`src/rtl/cpu_pkg.sv`:
```
// Shared types and constants for the accumulator execute stage.
package cpu_pkg;

    localparam int W       = 12;
    localparam int MUL_CYC = 12;

    typedef enum logic [3:0] {
        OP_LDA = 4'b0001,
        OP_CMP = 4'b0100,
        OP_ADD = 4'b1001,
        OP_SUB = 4'b1010,
        OP_AND = 4'b1011,
        OP_OR  = 4'b1100,
        OP_MUL = 4'b1101
    } opcode_t;

    typedef enum logic [1:0] {
        IDLE     = 2'd0,
        EXEC     = 2'd1,
        MUL_LOOP = 2'd2,
        DONE     = 2'd3
    } exec_state_t;

    // Ops whose result feeds the downstream NZCV flag logic.
    function automatic logic sets_flags(input logic [3:0] opc);
        return (opc == OP_CMP) || (opc == OP_ADD) || (opc == OP_SUB);
    endfunction

endpackage

```
`src/rtl/shift_add_mul.sv`:
```
// Iterative W x W -> W shift-add multiplier: load captures operands, each step
// consumes one multiplier bit. result is the accumulator including the current step.
module shift_add_mul #(
    parameter int W = 12
) (
    input  logic         clk,
    input  logic         rst_n,
    input  logic         load,
    input  logic         step,
    input  logic [W-1:0] a,
    input  logic [W-1:0] b,
    output logic [3:0]   count,
    output logic [W-1:0] result
);

    logic [W-1:0] acc_r;
    logic [W-1:0] mcand_r;
    logic [W-1:0] mplier_r;
    logic [3:0]   count_r;

    assign result = mplier_r[0] ? (acc_r + mcand_r) : acc_r;
    assign count  = count_r;

    // Operand load and one shift-add iteration per step.
    always_ff @(posedge clk or negedge rst_n) begin
        if (!rst_n) begin
            acc_r    <= {W{1'b0}};
            mcand_r  <= {W{1'b0}};
            mplier_r <= {W{1'b0}};
            count_r  <= 4'd0;
        end else if (load) begin
            acc_r    <= {W{1'b0}};
            mcand_r  <= a;
            mplier_r <= b;
            count_r  <= 4'd0;
        end else if (step) begin
            acc_r    <= result;
            mcand_r  <= mcand_r << 1;
            mplier_r <= mplier_r >> 1;
            count_r  <= count_r + 4'd1;
        end
    end

endmodule

```
`src/rtl/ac_alu_exec.sv`:
```
// Accumulator execute stage: holds AC, runs ALU ops on AC and a memory operand.
// Define AC_ALU_MUL_EN to build the iterative MUL; otherwise 1101 is illegal.
module ac_alu_exec #(
    parameter int W       = cpu_pkg::W,
    parameter int MUL_CYC = cpu_pkg::MUL_CYC
) (
    input  logic         clk,
    input  logic         rst_n,
    input  logic         start,
    input  logic [3:0]   opcode_in,
    input  logic [W-1:0] operand,
    output logic         busy,
    output logic         done,
    output logic         illegal_op,
    output logic [W-1:0] AC,
    output logic [W-1:0] AC_result,
    output logic [W-1:0] op1,
    output logic [W-1:0] op2,
    output logic [3:0]   opcode,
    output logic         AC_update
);
    import cpu_pkg::*;

    exec_state_t  state_r;
    exec_state_t  state_nxt_s;
    logic [W-1:0] alu_val_s;
    logic         alu_wr_ac_s;
    logic         alu_wr_res_s;
    logic         legal_s;
    logic         enter_done_s;

`ifdef AC_ALU_MUL_EN
    localparam logic [3:0] MUL_LAST = 4'(MUL_CYC - 1);
    logic         mul_load_s;
    logic         mul_step_s;
    logic [3:0]   mul_count_s;
    logic [W-1:0] mul_result_s;

    assign mul_load_s = (state_r == EXEC) && (opcode == OP_MUL);
    assign mul_step_s = (state_r == MUL_LOOP);

    shift_add_mul #(.W(W)) u_mul (
        .clk    (clk),
        .rst_n  (rst_n),
        .load   (mul_load_s),
        .step   (mul_step_s),
        .a      (op1),
        .b      (op2),
        .count  (mul_count_s),
        .result (mul_result_s)
    );
`endif

    // Single-cycle ALU evaluated on the accept edge so AC_result settles a cycle before AC_update.
    always_comb begin
        alu_val_s    = {W{1'b0}};
        alu_wr_ac_s  = 1'b0;
        alu_wr_res_s = 1'b0;
        case (opcode_in)
            OP_LDA: begin alu_val_s = operand;      alu_wr_ac_s = 1'b1; alu_wr_res_s = 1'b1; end
            OP_CMP: begin alu_val_s = AC - operand;                     alu_wr_res_s = 1'b1; end
            OP_ADD: begin alu_val_s = AC + operand; alu_wr_ac_s = 1'b1; alu_wr_res_s = 1'b1; end
            OP_SUB: begin alu_val_s = AC - operand; alu_wr_ac_s = 1'b1; alu_wr_res_s = 1'b1; end
            OP_AND: begin alu_val_s = AC & operand; alu_wr_ac_s = 1'b1; alu_wr_res_s = 1'b1; end
            OP_OR:  begin alu_val_s = AC | operand; alu_wr_ac_s = 1'b1; alu_wr_res_s = 1'b1; end
            default: begin alu_val_s = {W{1'b0}}; alu_wr_ac_s = 1'b0; alu_wr_res_s = 1'b0; end
        endcase
    end

    // Legality of the captured opcode.
    always_comb begin
        legal_s = 1'b0;
        case (opcode)
            OP_LDA, OP_CMP, OP_ADD, OP_SUB, OP_AND, OP_OR: legal_s = 1'b1;
`ifdef AC_ALU_MUL_EN
            OP_MUL: legal_s = 1'b1;
`endif
            default: legal_s = 1'b0;
        endcase
    end

    // State register.
    always_ff @(posedge clk or negedge rst_n) begin
        if (!rst_n) begin
            state_r <= IDLE;
        end else begin
            state_r <= state_nxt_s;
        end
    end

    // Next-state logic.
    always_comb begin
        state_nxt_s = state_r;
        case (state_r)
            IDLE: begin
                if (start) state_nxt_s = EXEC;
                else       state_nxt_s = IDLE;
            end
            EXEC: begin
`ifdef AC_ALU_MUL_EN
                if (opcode == OP_MUL) state_nxt_s = MUL_LOOP;
                else                  state_nxt_s = DONE;
`else
                state_nxt_s = DONE;
`endif
            end
`ifdef AC_ALU_MUL_EN
            MUL_LOOP: begin
                if (mul_count_s == MUL_LAST) state_nxt_s = DONE;
                else                         state_nxt_s = MUL_LOOP;
            end
`endif
            DONE:    state_nxt_s = IDLE;
            default: state_nxt_s = IDLE;
        endcase
    end

    assign enter_done_s = (state_nxt_s == DONE) && (state_r != DONE);

    // Capture registers, AC, result bus and handshake pulses.
    always_ff @(posedge clk or negedge rst_n) begin
        if (!rst_n) begin
            busy       <= 1'b0;
            done       <= 1'b0;
            illegal_op <= 1'b0;
            AC_update  <= 1'b0;
            AC         <= {W{1'b0}};
            AC_result  <= {W{1'b0}};
            op1        <= {W{1'b0}};
            op2        <= {W{1'b0}};
            opcode     <= 4'd0;
        end else begin
            done       <= enter_done_s;
            illegal_op <= enter_done_s && (state_r == EXEC) && !legal_s;
            AC_update  <= enter_done_s && (state_r == EXEC) && legal_s && sets_flags(opcode);
            if ((state_r == IDLE) && start) begin
                busy   <= 1'b1;
                op1    <= AC;
                op2    <= operand;
                opcode <= opcode_in;
                if (alu_wr_ac_s)  AC        <= alu_val_s;
                if (alu_wr_res_s) AC_result <= alu_val_s;
            end
            if (state_r == DONE) busy <= 1'b0;
`ifdef AC_ALU_MUL_EN
            if ((state_r == MUL_LOOP) && (state_nxt_s == DONE)) begin
                AC        <= mul_result_s;
                AC_result <= mul_result_s;
            end
`endif
        end
    end

endmodule
```
`config.mk`:
```
export PLATFORM = asap7
export DESIGN_NAME = ac_alu_exec
export DESIGN_NICKNAME = d
export VERILOG_FILES = /design/src/rtl/cpu_pkg.sv /design/src/rtl/shift_add_mul.sv /design/src/rtl/ac_alu_exec.sv
export SDC_FILE = /design/constraint.sdc
export NUM_CORES = 1
export LEC_CHECK = 0
export BUFFER_PORTS_ARGS = -buffer_cell BUFx2_ASAP7_75t_R
export CAP_MARGIN = 20
export CORE_MARGIN = 2
export CORE_UTILIZATION = 44
export CORNER = BC
export DETAILED_ROUTE_END_ITERATION = 8
export PLACE_DENSITY = 0.73
export SYNTH_ARGS = -nofsm -noshare
export SYNTH_HDL_FRONTEND = slang
export SYNTH_SLANG_ARGS = --single-unit
```
`constraint.sdc`:
```
# times in ps, capacitances in fF
create_clock -name clk -period 430 [get_ports clk]
set_input_delay 0 -clock clk [delete_from_list [all_inputs] [get_ports clk]]
set_output_delay 0 -clock clk [all_outputs]
set_load 1 [all_outputs]
```
=== Word level (Yosys, flattened, before mapping) ===
Index checks and enable logic that the tools add are counted.
Widths: inputs -> output; s select.

* Bitwise gates (word level): 2
* Magnitude comparators: 0
* Reductions and logical operators: 17
* Equality and inequality tests: 16
* Divide/modulo/power cells: 0
* Add/sub/neg operators: 2
* Mux-type cells: 8
* Shifts and indexed selects: 0
* $mul: 0

{| class="wikitable"
|+ Operators by type and width
! kind !! number
|-
| $pmux 12 s5 || 1
|-
| $eq 4x4->1 const B || 8
|-
| $add 12x12->12 || 1
|-
| $and 12x12->12 || 1
|-
| $or 12x12->12 || 1
|-
| $reduce_or 6->1 || 2
|-
| $sub 12x12->12 || 1
|-
| $eq 4x1->1 const B || 2
|-
| $eq 4x3->1 const B || 2
|-
| $logic_and 1x1->1 || 6
|-
| $mux 1 || 6
|-
| $reduce_or 5->1 || 1
|-
| $eq 2x2->1 const B || 2
|-
| $pmux 2 s2 || 1
|-
| $reduce_and 2->1 || 2
|-
| $eq 2x1->1 const B || 1
|-
| $logic_not 2->1 || 1
|-
| $logic_or 1x1->1 || 2
|-
| $ne 2x2->1 const B || 1
|-
| $reduce_bool 2->1 || 1
|-
| $reduce_or 2->1 || 1
|-
| $logic_not 1->1 || 1
|}

* Memory bits (read-only): 0
* Word-level logic and storage cells: 55
* Input port bits: 19
* Output and inout bits: 56
* Bits in registers: 58
* Bits in latches: 0
* Memories kept: 0
* Bits in writable memories: 0

=== Longest topological paths before layout ===
Gate-level depths: netlist (run 1).

* Depth after elaboration: 7
* Depth in mapped cells: 18
* Depth with buffers taken out: 16

=== Worst setup path after synthesis (run 1) ===
No wires, ideal clock.

* Path kind: input to register
* From: input port opcode_in[3]
* To: register AC_result[9]
* Path buffers: 2
* Cell stages on the path: 18
* Arrival: 375.8 ps
* Library setup time: 14.7 ps
* Slack: 39.5 ps
* Path through: BUFx3 -> INVx1 -> OR4x1 -> BUFx2 -> AND2x2 -> XNOR2x2 -> FAx1 -> INVx1 -> FAx1 -> AND2x2 -> NAND3x1 -> AND2x2 -> AO221x2 -> AO221x1 -> AO32x1 -> XOR2x2 -> AO222x2 -> OA21x2

* Longest elaborated chain between the ends: 4
* Elaborated cells between the ends (all ways): 11
* Classes of those cells: 6 x eq/ne; 2 x mux; 3 x reduce/logical

{| class="wikitable"
|+ RTL lines
! element !! RTL line !! text
|-
| start: declaration || ac_alu_exec.sv:10 || <nowiki>input logic [3:0] opcode_in,</nowiki>
|-
| $eq 4x4->1, or another cell as far along || ac_alu_exec.sv:59 || <nowiki>case (opcode_in)</nowiki>
|-
| $reduce_or 6->1 (no source line) || n/a ||
|-
| $mux 1 || ac_alu_exec.sv:59 ||
|-
| $reduce_and 2->1 (no source line) || n/a ||
|-
| end signal: assignment || ac_alu_exec.sv:128 || <nowiki>AC_result <= {W{1'b0}};</nowiki>
|-
| end signal: assignment || ac_alu_exec.sv:142 || <nowiki>if (alu_wr_res_s) AC_result <= alu_val_s;</nowiki>
|-
| end: declaration || ac_alu_exec.sv:16 || <nowiki>output logic [W-1:0] AC_result,</nowiki>
|}

Parallel ways exist; a longest one is shown, timed or not.
A chain may end at the register's enable or synchronous reset.

=== Worst setup path in the final report (run 1) ===
* From: register AC[0]
* To: register AC_result[11]

* Longest elaborated chain between the ends: 2
* Elaborated cells between the ends (all ways): 3
* Classes of those cells: 2 x add/sub; 1 x mux

{| class="wikitable"
|+ RTL lines
! element !! RTL line !! text
|-
| start: declaration || ac_alu_exec.sv:15 || <nowiki>output logic [W-1:0] AC,</nowiki>
|-
| start signal: assignment || ac_alu_exec.sv:127 || <nowiki>AC <= {W{1'b0}};</nowiki>
|-
| start signal: assignment || ac_alu_exec.sv:141 || <nowiki>if (alu_wr_ac_s) AC <= alu_val_s;</nowiki>
|-
| $add 12x12->12 or $sub 12x12->12 (tied branches) || ac_alu_exec.sv:62, ac_alu_exec.sv:61, ac_alu_exec.sv:63 ||
|-
| $pmux 12 s5 * || ac_alu_exec.sv:59 ||
|}

Every way passes the cells marked *; elsewhere a longest branch is shown, timed or not.

==> summary.md, run 1 <==
| Metric | Value |
|---|---|
| Status | `finished, violations left` |
| Failing checks | `negative hold slack` |
| Post-DP Area | `69.39 um^2` |
| PwrDens | `around 19000 nW/um^2` |
| WP buf/inv | `2` |
| Vias in the first global route | `around 4500` |
| Register area share after synthesis | `a little over a third` |
| Longest Clk Path Bufs | `2` |
| CP Launch Type | `flop` |
| Crit path required time | `about 460 ps` |
| Worst setup margin | `56.20 ps` |
| Unrepaired setup endpoints after global routing | `no` |
| Root buffer cell | `BUFx4` |
| Post-route cell area | `between 70 and 80 um^2` |
| Simple-gate portion of the synthesized area | `about 20%` |
| Reg-to-Reg End | `AC_result[11]` |
| Quantity of I/O buffers inserted on ports | `74` |
| CP Class | `reg2reg` |
| Largest family of logic cells by synthesized area | `compound AO/OA/AOI/OAI gates` |
| Rel. slew slack | `about two fifths` |
| Total track usage | `6.777%` |
| H-tree depth | `3` |
| Setup violations, final | `0` |
| Clock transition at path regs | `roughly 16 ps` |
| Fin crit period | `roughly 370 ps` |
| Dpl hpwl | `between 1000 and 1500 um` |
| Synth-to-layout area growth | `19.78%` |
| CP arrival | `a little over 400 ps` |
| Vias | `a little under 5000` |
| TNS Setup | `0 ps` |
| Placement Setup Slack | `45.02 ps` |
| GP Congestion | `~0.56` |
| Crit. End Element | `flop` |
| Xor-xnor portion of the synthesized cell area | `roughly 7.7%` |
| ANT cells | `0` |
| Synthesized area | `a little over 60 um^2` |
| Worst-Margin Slew | `between 150 and 200 ps` |
| Final period utilization | `around 87%` |
| Adder-Cell Fraction of Synth Area | `1.512%` |
| Routed wire length | `between 1000 and 1500 um` |
| Fraction of registers with async set/reset | `100.0%` |
| Row cnt | `43` |
| Post-route ant nets | `0` |
| Fin. max-slew vios | `0` |
| R2r startpoint | `AC[0]` |
| Share of cells above drive strength 1 | `41.67%` |
| Synth Flop Type | `DFFASRHQNx1` |
| Cts repair resizes | `0` |
| Avg WL per Cell | `between 1.5 and 2 um` |
| R2R depth | `14` |
| Initial Util | `~45%` |
| Share of Yosys cell area claimed by the top area cell type | `35.02%` |
| DRC Markers | `0` |
| 1st-iter DRT viols | `approximately 140` |
| Total grt overflow | `0` |
| Pre-antenna DRT Iters | `4` |
| Yosys warning count | `1` |
| Die ar. | `around 250 um^2` |
| Peak fanout along the critical path | `7` |
| Leakage | `roughly 42 nW` |
| Crit-path cells | `INVx1 -> NAND2x1 -> FAx1 -> INVx1 -> FAx1 -> AND2x2 -> NAND3x1 -> AND2x2 -> AO221x2 -> AO221x1 -> OA211x2 -> AOI211x1 -> AO21x1 -> OA211x2` |
| Pwr Total | `roughly 1.4 mW` |
| Reg2reg setup slack | `about 56 ps` |
| Seq cells post-synth | `between 50 and 60` |
| Synth cell types | `39` |
| Most frequent cell after synthesis | `INVx1` |
| Largest net degree at the start of global routing | `58` |
| Cells after Synth | `482` |
| Post-synthesis compound-gate area fraction | `between 20% and 30%` |
| CTS Sinks | `57` |
| Layout Utilization | `around 54%` |
| First-pass GRT wire length | `about 2200 um` |
| CORE AREA | `136.7 um^2` |
| Yosys top cell by area | `DFFASRHQNx1` |
| WHS | `-0.03376 ps` |
| Syn Area/Cell | `around 0.13 um^2` |
| CP delay by family, top | `compound AO/OA/AOI/OAI gates` |
| Slowest CP cell | `DFFASRHQNx1` |
| Clock Skew | `~2.8 ps` |
| TritonCTS Buffers | `9` |
| Max incr delay on CP | `roughly 60 ps` |
| Die width | `15.84 um` |
| Final hold vios | `1` |
| Post-synth top cells | `INVx1, DFFASRHQNx1, OA21x2, AO21x1, NAND2x1` |
| Maximum vdd ir drop | `5.276 mV` |
| Max Cap Viol | `0` |
| I/O pin count | `between 70 and 80` |
| Top achievable clock speed | `between 2 and 3 GHz` |
| Die Y | `15.84 um` |
| CTS tree | `done` |
| Worst-Skew Late Latency | `approximately 46 ps` |
| Nets | `640` |
| Post-DR vias/cell | `approximately 6.9` |
| Largest cells by area after synthesis | `DFFASRHQNx1, OA21x2, AO21x1, NAND2x1, INVx1` |
| Worst Hold Class | `in2async` |
==> layout make-up <==
type                            count  area, um^2
Clock buffer                       14       1.968
Fill cell                         778       62.77
Inverter                           71       3.106
Timing Repair Buffer              108       8.121
Tap cell                           86       2.508
Sequential cell                    57       21.61
Multi-Input combinational cell    315       33.93
Clock inverter                      2      0.1750
Tie cell                           57       2.493
==> layout by cell type (no fill, tap or decap), types with 5 or more instances in the layout <==
cell,instances
AND3x1,14
AO222x2,10
INVx1,71
OA211x2,6
DFFASRHQNx1,57
AO21x1,44
AND2x2,30
XNOR2x1,7
OR4x1,5
TIEHIx1,57
OR2x2,10
BUFx4,9
OAI21x1,8
XOR2x2,5
OA21x2,47
AO32x1,14
XNOR2x2,17
OR3x1,16
AND4x1,5
BUFx2,103
NAND2x1,44
==> where the power goes <==
group	total (mW)	switching [mW]	internal (mW)
registers	0.445	0.0993	0.345
logic	0.731	0.313	0.418
clock network	0.200	0.0800	0.120
total	1.38	0.492	0.884
==> worst max path at each step <==
stage / startpoint / to / cells past startpoint
6_report: AC[0] / AC_result[11] / 14
5_1_grt: AC[0] / AC_result[11] / 14
4_1_cts: AC[0] / AC_result[11] / 14
3_5_place_dp: opcode_in[0] / AC_result[11] / 17
3_3_place_gp: opcode_in[0] / AC_result[9] / 17
2_1_floorplan: opcode_in[3] / AC_result[9] / 18
==> what timing repair did <==
action / in CTS / in global routing
hold endpoints to repair: 79 / 0
setup buffers: 0 / 0
hold buffers: 29 / 0
==> through the flow <==
| step | hold slack, ps | instances |
|---|---|---|
| finish | -0.03376 | 710 |
| global route | 0.3782 | 710 |
| CTS | 1.134 | 709 |
| detailed placement | 20.37 | 664 |
| global placement | 19.81 | 664 |
| floorplan | -16.90 | 538 |
==> sequential cells by signal (all words and copies together) (netlist names) <==
register / count
busy: 1
op1: 12
AC: 12
AC_result: 12
illegal_op: 1
op2: 12
AC_update: 1
opcode: 4
state_r: 1
done: 1
==> logic make-up (layout without fill, tap and decap cells) <==
kind of cell	after synthesis	count (layout)
adders and majority gates	6	6
buffers and inverters	109	195
AOI/OAI and AO/OA	143	143
xor gates and xnor gates	29	29
other	1	57
and+or+nand+nor	137	137
DFF	57	57
==> routing by layer <==
| metal | up-vias | share of wire [%] | routed length [um] | track usage (%) |
|---|---|---|---|---|
| M7 | - | 0 | 0 | 0 |
| M6 | 0 | 0 | 0 | 0 |
| M5 | 0 | 4.4 | 62 | 2.591 |
| M4 | 57 | 9.0 | 127 | 1.745 |
| M3 | 292 | 50 | 707 | 14.14 |
| M2 | 2708 | 36 | 511 | 14.45 |
| M1 | 1835 | - | - | - |
Power figures use the tool's default switching activity.
==> inputs of run 2 (changes only) <==
- CORE_UTILIZATION: 44 -> 58
- PLACE_DENSITY: 0.73 -> 0.89
==> run 2 against run 1 <==
Effect of this change:
- the flow now finishes without violations
- total power is 4.7% lower
- non-clock buffer count is 4 higher
- clock power is 33% lower
- wire length is 0.43% lower
- critical endpoint is now AC_result[9]
- worst setup slack worse by 2.7 ps
- critical path type unchanged
- critical path depth stayed put
- highest routed layer unchanged
- count of clock-buffer cells in the layout is 2 lower
- via count is 1.4% higher
==> summary.md, run 2 (synthesized netlist as in run 1, its figures left out) <==
| Metric | Value |
|---|---|
| Maximum vdd ir drop | `7.729 mV (+47%)` |
| Die Y | `14.31 um (-9.6%)` |
| Quantity of I/O buffers inserted on ports | `74 (unchanged)` |
| DRC Markers | `0 (unchanged)` |
| Peak fanout along the critical path | `7 (unchanged)` |
| Post-DR vias/cell | `7.068 (+2.6%)` |
| Share of cells above drive strength 1 | `42.04% (+0.37 points)` |
| 1st-iter DRT viols | `201 (+46%)` |
| Synth-to-layout area growth | `18.45%` |
| WHS | `4.965 ps (+4.999 ps)` |
| Post-DP Area | `68.95 um^2 (-0.63%)` |
| R2R depth | `14 (unchanged)` |
| Crit path required time | `462 ps (about the same)` |
| Rel. slew slack | `40.05% (+0.41 points)` |
| Clock transition at path regs | `24 ps (+8 ps)` |
| TNS Setup | `0 ps (unchanged)` |
| Status | `completed` |
| Dpl hpwl | `1015 um (-4.1%)` |
| P_int | `820.0 uW (-7.2%)` |
| Clock network power share | `10.3% (-4.2 points)` |
| Seq pwr share | `33.9% (+1.6 points)` |
| Net Sw Frac | `37.49% (+1.7 points)` |
| Total grt overflow | `0 (unchanged)` |
| Pre-antenna DRT Iters | `4 (unchanged)` |
| M2 WL | `481 um (-5.9%)` |
| Die width | `14.31 um (-9.6%)` |
| Setup violations, final | `0 (unchanged)` |
| Vias in the first global route | `4544 (+2.1%)` |
| Longest Clk Path Bufs | `2 (unchanged)` |
| H-tree depth | `3 (unchanged)` |
| CP arrival | `409 ps (+3 ps)` |
| Leakage | `40.91 nW (-1.8%)` |
| Most frequent cells in the layout | `BUFx2, INVx1, DFFASRHQNx1, TIEHIx1, OA21x2` |
| Initial Util | `60.20% (+15 points)` |
| Nets | `644 (+0.63%)` |
| Root buffer cell | `BUFx2` |
| Routed wire length | `1402 um (-0.43%)` |
| Post-route ant nets | `0 (unchanged)` |
| Worst-Margin Slew | `191.8 ps (-1.326 ps)` |
| M3 routed WL | `704 um (-0.42%)` |
| Hold Path Cell Cnt | `4` |
| Avg WL per Cell | `1.997 um (+0.71%)` |
| Pwr Total | `1.312 mW (-4.7%)` |
| Largest net degree at the start of global routing | `58 (unchanged)` |
| Final period utilization | `87.56% (+0.63 points)` |
| TritonCTS Buffers | `9 (unchanged)` |
| Commonest non-fill, non-tap cell in the layout | `BUFx2` |
| Row cnt | `37 (-14%)` |
| CP Launch Type | `flop` |
| Worst-Skew Late Latency | `46 ps (about the same)` |
| Unrepaired setup endpoints after global routing | `no` |
| Max Cap Viol | `0 (unchanged)` |
| Crit. End Element | `flop` |
| Worst Hold Class | `in2reg` |
| ANT cells | `0 (unchanged)` |
| PwrDens | `17950 nW/um^2 (-3.6%)` |
| Vias | `4962 (+1.4%)` |
| Fin. max-slew vios | `0 (unchanged)` |
| Total track usage | `8.292% (+1.5 points)` |
| Clock Skew | `4.387 ps (+1.622 ps)` |
| GP Congestion | `0.5861 (+4.7%)` |
| Top achievable clock speed | `2.656 GHz (-0.72%)` |
| Combinational Power Share | `55.8% (+2.7 points)` |
| CP Class | `reg2reg` |
| Die ar. | `204.9 um^2 (-18%)` |
| First-pass GRT wire length | `2272 um (+3.3%)` |
| M4 WL post-DR | `153 um (+20%)` |
| CTS Sinks | `57 (unchanged)` |
| CORE AREA | `102.5 um^2 (-25%)` |
| Sw power | `491.7 uW (about the same)` |
| CTS tree | `done` |
| I/O pin count | `75 (unchanged)` |
| Number of fill cells | `539 (-31%)` |
| Final hold vios | `0 (-1)` |
| Fin crit period | `376.5 ps (+2.724 ps)` |
| Post-route cell area | `73.09 um^2 (-1.1%)` |
[run 2: changes by cell type in the layout (fill, tap and decap cells not counted), sizes merged]
cell,before,now
BUF,122,124
INV,73,75
[run 2: final cells by class]
class | count | area (um^2) | area share, %
Clock inverter | 4 | 0.3208 | 0.4389
Inverter | 71 | 3.106 | 4.249
Sequential cell | 57 | 21.61 | 29.56
Multi-Input combinational cell | 315 | 33.93 | 46.42
Clock buffer | 12 | 1.079 | 1.476
Timing Repair Buffer | 112 | 8.398 | 11.49
Tie cell | 57 | 2.493 | 3.411
Tap cell | 74 | 2.158 | 2.952
[run 2: routing by layer]
metal	GRT usage [%]	part of all wire [%]
M6	0	0
M5	2.808	4.4
M3	16.59	50
M7	0	0
M4	2.745	11
M2	18.29	34
[run 2: through the flow]
stage	util (%)	instances	setup WS [ps]
global placement	67.27	651	52.37
global route	71.31	702	42.82
finish	71.31	702	53.48
floorplan	-	538	39.52
detailed placement	67.27	651	44.94
CTS	70.77	697	57.77
[run 2: power by group through the flow]
| stage | Combinational (mW) | Sequential [mW] | Clock, mW |
|---|---|---|---|
| floorplan | 0.617 | 0.399 | 0 |
| global placement | 0.714 | 0.447 | 0 |
| detailed placement | 0.723 | 0.450 | 0 |
| CTS | 0.734 | 0.443 | 0.137 |
| global route | 0.770 | 0.451 | 0.145 |
| finish | 0.732 | 0.444 | 0.135 |
[run 2: critical path: stages, from the launching register on]
cell         delay, ps
DFFASRHQNx1         64
INVx1               21
NAND2x1             12
FAx1                30
INVx1               19
FAx1                31
AND2x2              24
NAND3x1              9
AND2x2              16
AO221x2             29
AO221x1             22
AO32x1              24
XOR2x2              25
AO222x2             19
OA21x2              16
[run 2: final timing paths]
| kind | to | slack [ps] | startpoint |
|---|---|---|---|
| worst min register to register | AC_result[0] | 47 | AC_result[0] |
| worst max register to register | AC_result[9] | 53 | AC[0] |
| max in group asynchronous | AC_result[3] | 375 | rst_n |
| worst min-delay path | op2[4] | 5 | operand[4] |
| min in group asynchronous | busy | 11 | rst_n |
| worst max-delay path | AC_result[9] | 53 | AC[0] |
[run 2: what timing repair did]
item	in CTS	in global routing
hold buffers	30	4
resized for setup	0	0
setup buffers	0	0
hold endpoints to repair	79	5
